`src/rtl/mul_div_unit.sv`:
```
// mul_div_unit: iterative MIPS HI/LO multiply/divide engine.
// One start cycle, WIDTH iteration cycles, one sign-fix cycle, then a done pulse.
// MULT/MULTU use shift-add. DIV/DIVU use restoring division on magnitudes.
// Optional macro MDU_ABORT_EN adds an 'abort' input that flushes a running operation.
module mul_div_unit #(
  parameter int WIDTH = 32,
  parameter int CNT_W = 5
) (
  input  logic             clk,
  input  logic             rst_n,
`ifdef MDU_ABORT_EN
  input  logic             abort,
`endif
  input  logic             start,
  input  logic [1:0]       op,
  input  logic [WIDTH-1:0] A,
  input  logic [WIDTH-1:0] B,
  input  logic             hi_we,
  input  logic             lo_we,
  input  logic [WIDTH-1:0] wdata,
  output logic             busy,
  output logic             done,
  output logic [WIDTH-1:0] HI,
  output logic [WIDTH-1:0] LO
);

  typedef enum logic [1:0] {IDLE = 2'd0, RUN = 2'd1, FIX = 2'd2} state_t;

  localparam logic [CNT_W-1:0] CNT_LAST = {CNT_W{1'b1}};
  localparam logic [CNT_W-1:0] CNT_ONE  = {{(CNT_W-1){1'b0}}, 1'b1};

  state_t               state_r, state_n;
  logic [CNT_W-1:0]     cnt_r;
  logic                 is_div_r;
  logic                 neg_q_r;     // negate product / quotient
  logic                 neg_rem_r;   // remainder takes dividend sign
  logic                 dz_r;        // divide by zero
  logic [WIDTH-1:0]     b_r;         // multiplicand / divisor magnitude
  logic [WIDTH-1:0]     a_raw_r;     // original dividend for div-by-zero HI
  logic [2*WIDTH-1:0]   acc_r, acc_n;
  logic [WIDTH-1:0]     res_hi_s, res_lo_s;
  logic                 abort_s;

  // Magnitude of a two's-complement value when signed handling is requested.
  function automatic logic [WIDTH-1:0] mag(input logic [WIDTH-1:0] v, input logic sgn);
    if (sgn && v[WIDTH-1]) begin
      mag = -v;
    end else begin
      mag = v;
    end
  endfunction

`ifdef MDU_ABORT_EN
  assign abort_s = abort;
`else
  assign abort_s = 1'b0;
`endif

  // State register.
  always_ff @(posedge clk or negedge rst_n) begin
    if (!rst_n) begin
      state_r <= IDLE;
    end else begin
      state_r <= state_n;
    end
  end

  // Next-state logic: IDLE -> RUN on start, RUN for WIDTH cycles, FIX for one cycle.
  always_comb begin
    state_n = state_r;
    case (state_r)
      IDLE: begin
        if (start) begin
          state_n = RUN;
        end else begin
          state_n = IDLE;
        end
      end
      RUN: begin
        if (abort_s) begin
          state_n = IDLE;
        end else if (cnt_r == CNT_LAST) begin
          state_n = FIX;
        end else begin
          state_n = RUN;
        end
      end
      FIX:     state_n = IDLE;
      default: state_n = IDLE;
    endcase
  end

  // One iteration step: shift-add multiply or restoring divide on the accumulator.
  always_comb begin
    logic [WIDTH:0] sum_s;
    logic [WIDTH:0] shl_s;
    logic [WIDTH:0] diff_s;
    sum_s  = {1'b0, acc_r[2*WIDTH-1:WIDTH]} + {1'b0, (acc_r[0] ? b_r : {WIDTH{1'b0}})};
    shl_s  = {acc_r[2*WIDTH-1:WIDTH], acc_r[WIDTH-1]};
    diff_s = shl_s - {1'b0, b_r};
    if (!is_div_r) begin
      acc_n = {sum_s, acc_r[WIDTH-1:1]};
    end else if (!diff_s[WIDTH]) begin
      acc_n = {diff_s[WIDTH-1:0], acc_r[WIDTH-2:0], 1'b1};
    end else begin
      acc_n = {shl_s[WIDTH-1:0], acc_r[WIDTH-2:0], 1'b0};
    end
  end

  // Sign correction and div-by-zero override applied in the FIX cycle.
  always_comb begin
    logic [2*WIDTH-1:0] prod_s;
    prod_s = neg_q_r ? -acc_r : acc_r;
    if (!is_div_r) begin
      res_hi_s = prod_s[2*WIDTH-1:WIDTH];
      res_lo_s = prod_s[WIDTH-1:0];
    end else if (dz_r) begin
      res_hi_s = a_raw_r;
      res_lo_s = {WIDTH{1'b1}};
    end else begin
      res_hi_s = neg_rem_r ? -acc_r[2*WIDTH-1:WIDTH] : acc_r[2*WIDTH-1:WIDTH];
      res_lo_s = neg_q_r   ? -acc_r[WIDTH-1:0]       : acc_r[WIDTH-1:0];
    end
  end

  // Datapath: operand latch, iteration, HI/LO writes and status outputs.
  always_ff @(posedge clk or negedge rst_n) begin
    if (!rst_n) begin
      busy      <= 1'b0;
      done      <= 1'b0;
      HI        <= {WIDTH{1'b0}};
      LO        <= {WIDTH{1'b0}};
      cnt_r     <= {CNT_W{1'b0}};
      is_div_r  <= 1'b0;
      neg_q_r   <= 1'b0;
      neg_rem_r <= 1'b0;
      dz_r      <= 1'b0;
      b_r       <= {WIDTH{1'b0}};
      a_raw_r   <= {WIDTH{1'b0}};
      acc_r     <= {(2*WIDTH){1'b0}};
    end else begin
      busy <= (state_n != IDLE);
      done <= (state_r == FIX) && !abort_s;
      case (state_r)
        IDLE: begin
          cnt_r <= {CNT_W{1'b0}};
          if (start) begin
            is_div_r  <= op[1];
            neg_q_r   <= !op[0] && (A[WIDTH-1] ^ B[WIDTH-1]);
            neg_rem_r <= !op[0] && op[1] && A[WIDTH-1];
            dz_r      <= op[1] && (B == {WIDTH{1'b0}});
            b_r       <= mag(B, !op[0]);
            a_raw_r   <= A;
            acc_r     <= {{WIDTH{1'b0}}, mag(A, !op[0])};
          end else begin
            if (hi_we) HI <= wdata;
            if (lo_we) LO <= wdata;
          end
        end
        RUN: begin
          acc_r <= acc_n;
          cnt_r <= cnt_r + CNT_ONE;
        end
        FIX: begin
          if (!abort_s) begin
            HI <= res_hi_s;
            LO <= res_lo_s;
          end
        end
        default: begin
          cnt_r <= {CNT_W{1'b0}};
        end
      endcase
    end
  end

endmodule
```
`config.mk`:
```
export PLATFORM = ihp-sg13g2
export DESIGN_NAME = mul_div_unit
export DESIGN_NICKNAME = d
export VERILOG_FILES = /design/src/rtl/mul_div_unit.sv
export SDC_FILE = /design/constraint.sdc
export NUM_CORES = 1
export LEC_CHECK = 0
export BUFFER_PORTS_ARGS = -buffer_cell sg13g2_buf_2
export CORE_UTILIZATION = 60
export DETAILED_ROUTE_END_ITERATION = 16
export GPL_ROUTABILITY_DRIVEN = 0
export PLACE_DENSITY = 0.81
export SETUP_SLACK_MARGIN = 0.1
export SLEW_MARGIN = 20
export SYNTH_ARGS = -nofsm -noshare
export SYNTH_HDL_FRONTEND = slang
export SYNTH_SLANG_ARGS = --single-unit
```
`constraint.sdc`:
```
create_clock -name clk -period 4.94 [get_ports clk]
set_clock_uncertainty 0.2 [all_clocks]
set_input_delay 0.494 -clock clk [delete_from_list [all_inputs] [get_ports clk]]
set_output_delay 0.494 -clock clk [all_outputs]
set_load 0.03 [all_outputs]
```
== Word level (Yosys, flattened, before mapping) ==
Cells that the tools add are included.

* Output and inout bits: 66
* Input port bits: 103
* Bits in registers: 205
* Logic and storage cells: 69
* Memories: 0
* Bits in read-only memories: 0
* Latch bits: 0
* Bits in writable memories: 0

* Order comparisons: 0
* Add/subtract/negate cells: 8
* Shift operators: 0
* Equal/unequal tests: 7
* $mul: 0
* Div/mod/pow operators: 0
* Bitwise gates (word level): 1
* Muxes and demuxes: 24
* Reduce and logical (&&, ||, !) cells: 16

{| class="wikitable"
|+ Operators by type and width
! operator !! number
|-
| two-way mux 32 bit || 13
|-
| two-way mux 64 bit || 4
|-
| negation 32 bit || 4
|-
| one-hot mux 32 bit (2 select lines) || 2
|-
| one-hot mux 64 bit (2 select lines) || 1
|-
| negation 64 bit || 1
|-
| adder 32 x 32 -> 33 bit || 1
|-
| subtractor 33 x 32 -> 33 bit || 1
|-
| logical NOT 32 bit || 1
|-
| one-hot mux 5 bit (2 select lines) || 1
|-
| inequality test 2 bit (second input constant) || 4
|-
| logical AND 1 bit || 6
|-
| AND reduction 3 bit || 2
|-
| nonzero test 2 bit || 3
|-
| adder 5 x 1 -> 5 bit (second input constant) || 1
|-
| equality test 5 bit (second input constant) || 1
|-
| one-hot mux 2 bit (2 select lines) || 1
|-
| AND reduction 2 bit || 2
|-
| equality test 2 x 1 -> 1 bit (second input constant) || 1
|-
| equality test 2 bit (second input constant) || 1
|-
| logical NOT 2 bit || 1
|-
| two-way mux 2 bit || 1
|-
| logical NOT 1 bit || 1
|-
| two-way mux 1 bit || 1
|-
| XOR 1 bit || 1
|}

== Depth between registers and ports, before layout ==
Gate-level depths: netlist of run 1.

* Depth in word-level cells: 5
* Mapped depth: 26
* Mapped depth without buffers: 18

== Worst setup path after synthesis of run 1 ==
OpenSTA, ideal clock, no wires.

* Path kind: register -> register
* Start: register acc_r[3]
* End: register HI[28]
* Setup time: 0.127 ns
* Clock period less this slack: 3.238 ns
* Data required time: 4.613 ns
* Data arrival time: 2.911 ns
* Slack: 1.702 ns
* Buffers on the path: 10
* Cell stages (with the launch flop): 26
* Cell sequence: dfrbpq_1 -> buf_4 -> or4_1 -> buf_2 -> or4_1 -> buf_2 -> nor4_2 -> nand3b_1 -> nor3_2 -> nand2b_2 -> or3_1 -> buf_2 -> nor3_2 -> nand3b_1 -> buf_2 -> or4_1 -> buf_1 -> or3_1 -> buf_4 -> or3_1 -> buf_4 -> buf_8 -> buf_4 -> o21ai_1 -> mux2_1 -> o21ai_1

* Cells in the longest elaborated chain, start to end: 4

{| class="wikitable"
|+ RTL lines
! element !! RTL line !! source
|-
| from (decl) || 40 || <nowiki>logic [2*WIDTH-1:0] acc_r, acc_n;</nowiki>
|-
| from (signal assigned) || 140 || <nowiki>acc_r <= {(2*WIDTH){1'b0}};</nowiki>
|-
| from (signal assigned) || 154 || <nowiki>acc_r <= {{WIDTH{1'b0}}, mag(A, !op[0])};</nowiki>
|-
| from (signal assigned) || 161 || <nowiki>acc_r <= acc_n;</nowiki>
|-
| negation 64 bit || 113 || <nowiki>prod_s = neg_q_r ? -acc_r : acc_r;</nowiki>
|-
| two-way mux 64 bit || 113 ||
|-
| two-way mux 32 bit || 114 || <nowiki>if (!is_div_r) begin</nowiki>
|-
| one-hot mux 32 bit (2 select lines) || 144 || <nowiki>case (state_r)</nowiki>
|-
| to (signal assigned) || 131 || <nowiki>HI <= {WIDTH{1'b0}};</nowiki>
|-
| to (signal assigned) || 156 || <nowiki>if (hi_we) HI <= wdata;</nowiki>
|-
| to (signal assigned) || 166 || <nowiki>HI <= res_hi_s;</nowiki>
|-
| to (decl) || 23 || <nowiki>output logic [WIDTH-1:0] HI,</nowiki>
|}

No other way between the ends.
A chain may end at the register's enable or synchronous reset.

== Worst setup path in the final report of run 1 ==
* Start: register b_r[0]
* End: register acc_r[44]

* Cells in the longest elaborated chain, start to end: 4

{| class="wikitable"
|+ RTL lines
! element !! RTL line !! source
|-
| from (decl) || 38 || <nowiki>logic [WIDTH-1:0] b_r;</nowiki>
|-
| from (signal assigned) || 138 || <nowiki>b_r <= {WIDTH{1'b0}};</nowiki>
|-
| from (signal assigned) || 152 || <nowiki>b_r <= mag(B, !op[0]);</nowiki>
|-
| subtractor 33 x 32 -> 33 bit / two-way mux 32 bit (equally long branches) || 100, 98 ||
|-
| two-way mux 64 bit / adder 32 x 32 -> 33 bit (equally long branches) || 103, 98 ||
|-
| two-way mux 64 bit (*) || 101 || <nowiki>if (!is_div_r) begin</nowiki>
|-
| one-hot mux 64 bit (2 select lines) (*) || 144 ||
|}

Mark *: on every way between the ends. The rest lies on a longest branch, timed or not.

==> results.md, run 1 <==
- Hold path depth: 2
- Worst path arrival time: 3.94 ns
- IO Port Bufs: 168
- CTS Buf Count: 31
- Die W: 261 um
- Initial DRC count: 1,409
- Post-synth cell types: 37
- CTS Root Cell: buf_8
- # hold bufs at CTS: 0
- Share of layout cells above drive strength 1: 0.0971
- Finished Layout Cells: 2,431
- Min Clock Period, post-route: 3.96 ns
- Worst endpoint required time: 4.92 ns
- # rows: 59
- Status: complete, no violations
- CTS clk-pin slew, worst paths: 0.03 ns
- Synthesized Nets: 2,407
- CP startpoint kind: register
- Total core area: 50,200 um2
- Max-fanout violation count: 0
- Fill count: 2,591
- Power Total: 0.0104 W
- Tapcells: 0
- H-Tree Depth: 2
- Final wirelength: 75,500 um
- Vias in the first global route: 16,300
- Clock power frac: 0.137
- Worst Setup EP: acc_r[44]$_DFFE_PN0P_
- Mean Syn Cell Area: 13.3 um2
- Cell internal pwr: 0.00623 W
- CP endpoint kind: register
- Worst Setup SP: b_r[0]$_DFFE_PN0P_
- Maximum vdd drop: 0.0105 V
- Switching share of power: 0.400
- #FFs+latches synth: 205
- Area Overhead vs Synth: 6.58%
- Sinks on Clock Net: 205
- DRT Pass-1 Iters: 5
- Post_cts resized: 0
- IO Count: 169
- DRC Markers: 0
- Die Height: 261 um
- Wire per inst: 31.1 um
- Worst R2R Start: b_r[0]$_DFFE_PN0P_
- Sequential Power Share: 0.378
- Post-CTS Setup Inserts: 0
- Unrepaired setup endpoints after global routing: no
- Setup TNS: 0 ns
- CTS tree: built
- Comb pwr share: 0.485
- Final hold viol count: 0
- Synth warn: 1
- Min-delay worst type: register to register
- FF-to-FF path depth: 21
- Skew-Pair Late Insertion Delay: 0.31 ns
- Least-Margin Pin Slew: 0.523 ns
- Seq/Total Area, Yosys: 0.328
- Longest Clk Path Bufs: 3
- Global route hottest layer: Metal2
- Total Routing Usage GR: 0.141
- Psw: 0.00415 W
- Largest net degree at the start of global routing: 9
- Diode count: 0
- Gr ovfl total: 0
- Critical path type: register to register
- Max-Slew Margin vs Limit: 0.791
- Metal3 GRT Util: 0.235
- Leak Pwr: 1290 nW
- Synth Instances: 2,304
- Vias post-DR: 17,200
- Tcrit/Tclk final: 0.802
- Final setup violation count: 0
- Dpl hpwl: 61,300 um
- Worst flop-to-flop path endpoint: acc_r[44]$_DFFE_PN0P_
- Global-route Metal2 utilization: 0.334
- F_max: 252 MHz
- PD cells: 318 nW/um2
- Avg Vias per Cell: 7.07
- Cells after DPL: 2,397
- R2R Setup Slk: 0.98 ns
- Wire length of the first global-routing pass: 115,000 um
- Routed Antenna Nets: 0
- NumNets Final: 2,533
- Initial Util: 0.609
- Initial antenna violation count: 0
- Die ar.: 68,000 um2
- Crit path max fanout: 8
- Final max-slew violation count: 0
- Max_cap viols: 0
- Cell area after synthesis: 30,600 um2
- GR Util Metal4: 0.00774
metal layers:
layer / vias to the layer above / part of all wire / wire length (um)
Metal5: - / 0.0023 / 175
Metal3: 963 / 0.47 / 35200
Metal4: 26 / 0.079 / 5930
Metal2: 7964 / 0.45 / 34200
Metal1: 8224 / - / -
area by class of cell:
cell class	count	area (um2)	area share
clock buffer	34	1410	0.0433
sequential	205	10000	0.308
timing repair buffer	400	3210	0.0984
multi-input combinational	1676	17300	0.531
inverter	116	637	0.0195
synth_stat cells:
library cell,instances,area (um2)
a21o_1,64,813
nand2_1,221,1600
nor4_1,9,98.0
nor2_2,1,10.9
nor4_2,6,131
or2_1,18,163
inv_1,113,615
a22oi_1,64,694
nand2b_2,3,43.5
buf_8,7,165
a21oi_2,2,29.0
buf_1,226,1640
buf_4,24,348
nand3b_1,10,127
dfrbpq_1,205,10000
nand2_2,2,21.8
nor3_2,15,245
nor2b_2,2,25.4
nor2_1,161,1170
a21oi_1,121,1100
or4_1,6,87.1
or3_1,12,152
nand4_1,20,218
and3_1,12,152
nor3_1,36,327
nand2b_1,85,771
inv_2,3,21.8
nor2b_1,27,245
xor2_1,71,1030
a221oi_1,101,1470
mux2_1,32,581
o21ai_1,309,2800
xnor2_1,142,2060
and2_1,39,354
and4_1,1,14.5
buf_2,50,454
nand3_1,84,762
through the flow:
step	worst slack, ns	hold WS (ns)	utilization	instance area [um2]
detailed placement	1.09	0.0808	0.621	31200
finish	0.979	0.0908	0.649	32600
floorplan	1.70	0.0627	-	30600
global route	0.707	0.110	0.649	32600
global placement	1.17	0.0739	0.621	31200
CTS	1.09	0.0880	0.649	32600
registers in the layout, summed over array words and instances, names as in the netlist:
name / cells
is_div_r: 1
b_r: 32
neg_rem_r: 1
a_raw_r: 32
cnt_r: 5
state_r: 2
acc_r: 64
dz_r: 1
HI: 32
neg_q_r: 1
busy: 1
LO: 32
done: 1
logic make-up after synthesis:
kind of cell / share of synthesized area
simple gates: 0.220
buf+inv: 0.106
compound gates: 0.226
flops: 0.328
xor+xnor: 0.101
mux: 0.0190
worst min-delay path by stage:
stage                            startpoint                 endpoint  slack, ns
floorplan            a_raw_r[0]$_DFFE_PN0P_   a_raw_r[0]$_DFFE_PN0P_       0.06
global placement    a_raw_r[14]$_DFFE_PN0P_  a_raw_r[14]$_DFFE_PN0P_       0.07
detailed placement  a_raw_r[15]$_DFFE_PN0P_  a_raw_r[15]$_DFFE_PN0P_       0.08
CTS                 a_raw_r[15]$_DFFE_PN0P_  a_raw_r[15]$_DFFE_PN0P_       0.09
global route            b_r[11]$_DFFE_PN0P_      b_r[11]$_DFFE_PN0P_       0.11
finish                  b_r[11]$_DFFE_PN0P_      b_r[11]$_DFFE_PN0P_       0.09
power by group through the flow:
stage	Combinational (W)	Clock, W	Sequential (W)
3_3_place_gp	0.00475	0	0.00390
3_5_place_dp	0.00490	0	0.00393
2_1_floorplan	0.00387	0	0.00374
6_report	0.00503	0.00142	0.00393
4_1_cts	0.00493	0.00141	0.00391
5_1_grt	0.00546	0.00147	0.00399
critical path: stages (launching register included):
cell	delay, ns
dfrbpq_1	0.24
nor2b_2	0.19
o21ai_1	0.12
a221oi_1	0.29
nand4_1	0.25
nand4_1	0.15
nand4_1	0.17
nand4_1	0.13
a22oi_1	0.09
a221oi_1	0.21
a221oi_1	0.17
nor3_2	0.21
a21oi_2	0.12
a221oi_1	0.17
nor3_1	0.07
xnor2_1	0.19
buf_1	0.20
buf_1	0.15
buf_1	0.20
nor2_1	0.09
xnor2_1	0.10
o21ai_1	0.10
cell usage in the layout, fill, tap and decap left out, types with 6 or more instances in the layout:
| cell type | n |
|---|---|
| o21ai_1 | 309 |
| buf_1 | 232 |
| nand2_1 | 221 |
| dfrbpq_1 | 205 |
| buf_2 | 168 |
| nor2_1 | 161 |
| xnor2_1 | 142 |
| a21oi_1 | 121 |
| inv_1 | 113 |
| a221oi_1 | 101 |
| nand2b_1 | 85 |
| nand3_1 | 84 |
| xor2_1 | 71 |
| a21o_1 | 64 |
| a22oi_1 | 64 |
| and2_1 | 39 |
| nor3_1 | 36 |
| mux2_1 | 32 |
| buf_16 | 28 |
| nor2b_1 | 27 |
| nand4_1 | 20 |
| or2_1 | 18 |
| nor3_2 | 15 |
| and3_1 | 12 |
| or3_1 | 12 |
| nand3b_1 | 10 |
| nor4_1 | 9 |
| or4_1 | 6 |
| nor4_2 | 6 |
| buf_8 | 6 |
Note: power is estimated with default switching activity, not from simulation.
==> run 2, diff against run 1 <==
Settings changed: ABC_AREA from default to 1.
Clock period 4.94 ns to 3.9 ns, I/O delays scaled along.
==> run 2 against run 1 <==
  * Critical endpoint is now LO[4]$_DFFE_PN0P_
  * Hold slack got worse by 0.041 ns
  * The flow now finishes with violations (setup timing)
  * Critical path type unchanged
  * Clock-buffer cell count unchanged
  * Critical path depth increased by 34
  * Global-route usage increased by 1.4 points
==> results.md, run 2 <==
- Synthesized Nets: 2,610 (+8.4%)
- CP endpoint kind: register
- Routed Antenna Nets: 0 (unchanged)
- IO Port Bufs: 168 (unchanged)
- Sinks on Clock Net: 205 (unchanged)
- Total Routing Usage GR: 0.156 (+0.0144)
- DRC Markers: 0 (unchanged)
- Final wirelength: 88,900 um (+18%)
- Largest reg by FF count: acc_r
- Synth cell count leaders: nand2_1 (427), a21oi_1 (378), o21ai_1 (281)
- Min Clock Period, post-route: 4.78 ns (+0.821 ns)
- Initial Util: 0.615 (+0.00572)
- Diode count: 0 (unchanged)
- CP Depth: 55 (+160%)
- Final Util: 0.737 (+0.0878)
- Dominant cells by area after synthesis: dfrbpq_1 (33%), a21oi_1 (11%), nand2_1 (10%), o21ai_1 (8.5%), nor2_1 (6.2%)
- Main synth FF type: dfrbpq_1
- Leak Pwr: 1080 nW (-16%)
- CTS Buf Count: 31 (unchanged)
- Synth warn: 1 (unchanged)
- Gr ovfl total: 0 (unchanged)
- Worst path arrival time: 4.75 ns (+0.81 ns)
- H-Tree Depth: 2 (unchanged)
- Hold path depth: 3 (+1)
- Initial DRC count: 2,128 (+51%)
- Setup ws final: -0.882 ns (-1.86 ns)
- # hold bufs at CTS: 0 (unchanged)
- NumNets Final: 3,135 (+24%)
- Die Height: 259 um (-0.61%)
- CTS Root Cell: buf_8
- F_max: 209 MHz (-17%)
- Worst hold margin: 0.0498 ns (-0.0410 ns)
- Cell mode on critical path: buf_1
- Wire per inst: 29.3 um (-5.6%)
- Max-fanout violation count: 0 (unchanged)
- DRT Pass-1 Iters: 6 (+1)
- PD cells: 364 nW/um2 (+14%)
- Post-synth cell types: 36 (-2.7%)
- Placement Cell Area: 31,300 um2 (+0.25%)
- Unrepaired setup endpoints after global routing: yes
- Crit path max fanout: 2 (-6)
- WP buf/inv: 49 (+46)
- Die ar.: 67,200 um2 (-1.2%)
- Slowest stage cell, crit path: o21ai_1
- Final Cell Area: 36,100 um2 (+11%)
- #FFs+latches synth: 205 (unchanged)
- Max_cap viols: 0 (unchanged)
- Failing checks: setup timing
- Tapcells: 0 (unchanged)
- Initial antenna violation count: 0 (unchanged)
- Worst endpoint required time: 3.87 ns (-1.05 ns)
- Critical path type: register to register
- CTS tree: built
- Mean Syn Cell Area: 12.0 um2 (-9.4%)
- Cell area after synthesis: 30,200 um2 (-1.4%)
- Vias post-DR: 20,700 (+21%)
- Total core area: 49,000 um2 (-2.3%)
- Final max-slew violation count: 0 (unchanged)
- Share of layout cells above drive strength 1: 0.179 (+0.0820)
- Status: finished, violations left
- Wire length of the first global-routing pass: 123,000 um (+7.4%)
- Max-Slew Margin vs Limit: 0.754 (-0.0375)
- Tcrit/Tclk final: 1.23 (+0.424)
- Synth Instances: 2,507 (+8.8%)
- Dpl ws: -0.165 ns (-1.25 ns)
- Commonest non-fill, non-tap cell in the layout: buf_1
- Top cell type's share of synthesized area: 0.333 (+0.00468)
- IO Count: 169 (unchanged)
- Die W: 259 um (-0.61%)
- Least-Margin Pin Slew: 0.617 ns (+0.0940 ns)
- Avg Vias per Cell: 6.83 (-3.3%)
- Most frequent cells in the layout: buf_1 (453), nand2_1 (339), a21oi_1 (288)
- Final hold viol count: 0 (unchanged)
- CTS clk-pin slew, worst paths: 0.03 ns (about the same)
- CP startpoint kind: register
- Max reg flops: 64 (unchanged)
- Seq/Total Area, Yosys: 0.333 (+0.00468)
- Yosys top cell by area: dfrbpq_1
- Setup TNS: -11.78 ns (-11.78 ns)
- Final setup violation count: 37 (+37)
- Area Overhead vs Synth: 19.9%
- Dpl hpwl: 62,200 um (+1.5%)
- Largest net degree at the start of global routing: 9 (unchanged)
- Cell family with most CP delay: buffers and inverters
- FF-to-FF path depth: 55 (+160%)
- CP peak stage delay: 0.21 ns (-0.08 ns)
- Maximum vdd drop: 0.0106 V (+1.1%)
- Longest Clk Path Bufs: 3 (unchanged)
- Min-delay worst type: input pin to register
- Skew-Pair Late Insertion Delay: 0.32 ns (about the same)
- Most common cell in the netlist: nand2_1
- Vias in the first global route: 18,000 (+11%)
- # rows: 58 (-1.7%)
## run 2: cell types whose count changed after synthesis, moves of 51 or more
| cell | delta |
|---|---|
| nand3_1 | +94 |
| nand2_1 | +206 |
| a221oi_1 | -100 |
| nand2b_1 | -51 |
| nor2_1 | +98 |
| a21oi_1 | +257 |
| buf_1 | -81 |
| a21o_1 | -55 |
| inv_1 | +113 |
| xnor2_1 | -85 |
## run 2: cells by family (layout without fill, tap and decap cells)
family | count (synthesis) | after routing | share of synthesized area
xor+xnor | 79 | 79 | 0.0380
buf+inv | 445 | 971 | 0.125
compound gates | 723 | 723 | 0.223
simple gates | 1053 | 1053 | 0.281
mux | 2 | 2 | 0.00120
flops | 205 | 205 | 0.333
## run 2: report_power, final
| group | internal (W) | switching [W] |
|---|---|---|
| Combinational | 0.00266 | 0.00418 |
| Sequential | 0.00398 | 0.000535 |
| Clock | 0.00115 | 0.000666 |
## run 2: metal layers
layer / wire [um] / global-route usage / part of all wire
Metal2: 36900 / 0.362 / 0.41
Metal3: 38600 / 0.251 / 0.43
Metal4: 12700 / 0.0201 / 0.14
Metal5: 759 / 0.00214 / 0.0085
## run 2: what timing repair did
action,CTS,global route
setup buffers,119,146
setup endpoints to repair,61,75
resized for setup,17,296
pin swaps,11,87
## run 2: path summary, 6_finish.rpt
path                                         start                       to  slack, ns
max in group asynchronous                    rst_n       b_r[5]$_DFFE_PN0P_       2.28
hold / removal                               A[25]  a_raw_r[25]$_DFFE_PN0P_       0.05
setup reg to reg              acc_r[0]$_DFFE_PN0P_        LO[4]$_DFFE_PN0P_      -0.88
setup / recovery              acc_r[0]$_DFFE_PN0P_        LO[4]$_DFFE_PN0P_      -0.88
min in group asynchronous                    rst_n    acc_r[27]$_DFFE_PN0P_       0.27
hold reg to reg            a_raw_r[27]$_DFFE_PN0P_  a_raw_r[27]$_DFFE_PN0P_       0.10
## run 2: layout make-up
class / count / area [um2]
repair buffers: 691 / 5960
flip-flops and latches: 205 / 10100
multi-input cells: 1857 / 17300
clock buffers: 34 / 1410
fillers: 2170 / 12900
inverters: 246 / 1420
## run 2: per-stage QoR
step,instances,power [W]
finish,3033,0.0132
global route,3033,0.0139
CTS,2887,0.0117
detailed placement,2734,0.00977
global placement,2734,0.00956
floorplan,2507,0.00847
## run 2: worst register-to-register path: cells and delay by family, from the launching register on
kind                   cells  stage delay (ns)
buffers and inverters     49             3.60
flip-flops                 1             0.19
AO/OA/AOI/OAI              2             0.33
AND/OR/NAND/NOR            4             0.32
==> run 3, diff against run 2 <==
Settings changed: ABC_AREA 1 to 0.
==> run 3 against run 2 <==
  * The flow now finishes without violations
  * Cell count decreased by 18%
  * Maximum frequency grew 29%
  * Clock power barely moved
  * Clock-buffer cell count stayed put
  * Sequential power up 10%
  * Global-route usage is 1.2 points lower
  * Critical path depth down 38
  * Total power rose by 1.3%
  * Hold slack improved by 0.032 ns
  * Critical path type unchanged
==> results.md, run 3 (synthesized netlist as in run 1, its figures left out) <==
- Maximum vdd drop: 0.00997 V (-5.8%)
- Critical path type: register to register
- Largest net degree at the start of global routing: 9 (unchanged)
- IO Count: 169 (unchanged)
- Worst R2R Start: acc_r[2]$_DFFE_PN0P_
- Die ar.: 68,000 um2 (+1.2%)
- CP startpoint kind: register
- IO Port Bufs: 168 (unchanged)
- FF-to-FF path depth: 17 (-69%)
- Worst hold margin: 0.0814 ns (+0.0316 ns)
- Final Util: 0.657 (-0.0800)
- # hold bufs at CTS: 0 (unchanged)
- Cells after DPL: 2,412 (-12%)
- Initial Util: 0.609 (-0.00572)
- Min Clock Period, post-route: 3.72 ns (-1.06 ns)
- Vias in the first global route: 16,400 (-8.9%)
- F_max: 269 MHz (+29%)
- Longest Clk Path Bufs: 3 (unchanged)
- H-Tree Depth: 2 (unchanged)
- Commonest non-fill, non-tap cell in the layout: o21ai_1
- Most frequent cells in the layout: o21ai_1 (309), buf_1 (259), nand2_1 (221)
- Least-Margin Pin Slew: 0.634 ns (+0.0161 ns)
- Initial DRC count: 1,542 (-28%)
- Skew-Pair Late Insertion Delay: 0.31 ns (about the same)
- Power Total: 0.0133 W (+1.3%)
- Status: complete, no violations
- Hold path depth: 3 (unchanged)
- DRT Pass-1 Iters: 5 (-1)
- Final wirelength: 76,800 um (-14%)
- Die Height: 261 um (+0.61%)
- Initial antenna violation count: 0 (unchanged)
- Worst path arrival time: 3.70 ns (-1.05 ns)
- Final hold viol count: 0 (unchanged)
- CTS Buf Count: 31 (unchanged)
- Area Overhead vs Synth: 7.86%
- Vias post-DR: 17,300 (-16%)
- Hold path start: op[1]
- Share of layout cells above drive strength 1: 0.101 (-0.0779)
- PD cells: 404 nW/um2 (+11%)
- Max reg flops: 64 (unchanged)
- Die W: 261 um (+0.61%)
- CTS Root Cell: buf_8
- Max-Slew Margin vs Limit: 0.747 (-0.00643)
- Max-fanout violation count: 0 (unchanged)
- Tcrit/Tclk final: 0.954 (-0.272)
- CP endpoint kind: register
- R2R Setup Slk: 0.18 ns (+1.06 ns)
- NumNets Final: 2,574 (-18%)
- Total Routing Usage GR: 0.144 (-0.0123)
- # rows: 59 (+1.7%)
- Dpl hpwl: 61,800 um (-0.61%)
- Crit path max fanout: 8 (+6)
- Final max-slew violation count: 0 (unchanged)
- Final setup violation count: 0 (-100%)
- Routed Antenna Nets: 0 (unchanged)
- Finished Layout Cells: 2,472 (-18%)
- DRC Markers: 0 (unchanged)
- Worst flop-to-flop path endpoint: HI[27]$_DFFE_PN0P_
- Leak Pwr: 1260 nW (+16%)
- Total core area: 50,200 um2 (+2.4%)
- Unrepaired setup endpoints after global routing: yes
- Setup TNS: 0 ns (+11.78 ns)
- Gr ovfl total: 0 (unchanged)
- Tapcells: 0 (unchanged)
- Worst endpoint required time: 3.88 ns (about the same)
- Largest reg by FF count: acc_r
- WHS Endpoint: dz_r$_DFFE_PN0P_
- Max_cap viols: 0 (unchanged)
- CTS clk-pin slew, worst paths: 0.03 ns (about the same)
- Diode count: 0 (unchanged)
- CTS tree: built
- Wire length of the first global-routing pass: 116,000 um (-5.8%)
- Min-delay worst type: input pin to register
- Wire per inst: 31.1 um (+6.0%)
- Avg Vias per Cell: 7.00 (+2.5%)
- Sinks on Clock Net: 205 (unchanged)
[run 3: cell types whose count changed in the layout (fill, tap and decap cells not counted), moves of 51 or more]
cell and change:
a221oi_1 +100, nand2_2 -93, xnor2_1 +85, inv_1 -110, a21o_1 +56, nor2_1 -85, nand3_1 -94, buf_1 -194
nand2_1 -118, nand2b_1 +51, a21oi_2 -93, a21oi_1 -167
[run 3: metrics by stage]
stage	instance area [um2]	setup slack (ns)
floorplan	30600	0.662
global placement	31400	0.401
detailed placement	31400	0.263
CTS	32800	0.246
global route	33000	0.00808
finish	33000	0.179
[run 3: where the power goes]
group / switching (W) / internal, W / total, W
registers: 0.000731 / 0.00425 / 0.00498
logic: 0.00392 / 0.00263 / 0.00655
clock network: 0.000662 / 0.00115 / 0.00181
[run 3: metal layers]
layer / GRT usage / routed length, um / vias to the layer above
Metal1: - / - / 8328
Metal2: 0.338 / 34800 / 7970
Metal3: 0.237 / 35500 / 980
Metal4: 0.00863 / 6160 / 30
Metal5: 0.00126 / 333 / -
[run 3: how the worst max path moves through the flow]
stage / startpoint / endpoint / slack (ns) / cells after the start
6_report: acc_r[2]$_DFFE_PN0P_ / HI[27]$_DFFE_PN0P_ / 0.18 / 17
5_1_grt: b_r[2]$_DFFE_PN0P_ / acc_r[61]$_DFFE_PN0P_ / 0.008 / 22
4_1_cts: b_r[2]$_DFFE_PN0P_ / acc_r[60]$_DFFE_PN0P_ / 0.25 / 20
3_5_place_dp: acc_r[0]$_DFFE_PN0P_ / acc_r[58]$_DFFE_PN0P_ / 0.26 / 22
3_3_place_gp: B[1] / dz_r$_DFFE_PN0P_ / 0.40 / 19
2_1_floorplan: acc_r[3]$_DFFE_PN0P_ / HI[28]$_DFFE_PN0P_ / 0.66 / 25
[run 3: final cells by class]
class	count	area [um2]
Clock buffer	34	1410
Fill cell	2622	17200
Inverter	116	637
Multi-Input combinational cell	1676	17300
Sequential cell	205	10000
Timing Repair Buffer	441	3600
[run 3: critical path, stage by stage, from the launching register on]
cell and delay (ns):
dfrbpq_1 0.23, or4_1 0.28, or4_1 0.29, nor4_2 0.18
nand3b_1 0.20, nor3_2 0.14, nand2b_2 0.09, or3_1 0.19
nor3_2 0.13, nand3b_1 0.20, or4_1 0.23, or3_1 0.22
or3_1 0.23, nand2_1 0.20, o21ai_1 0.09, a221oi_1 0.33
nand2_1 0.12, nand3_1 0.05
[run 3: what timing repair did]
item / in CTS / in global routing
setup buffers: 0 / 26
endpoints found under the hold margin: 0 / 0
endpoints found under the setup margin: 0 / 46
gates resized for setup: 0 / 3
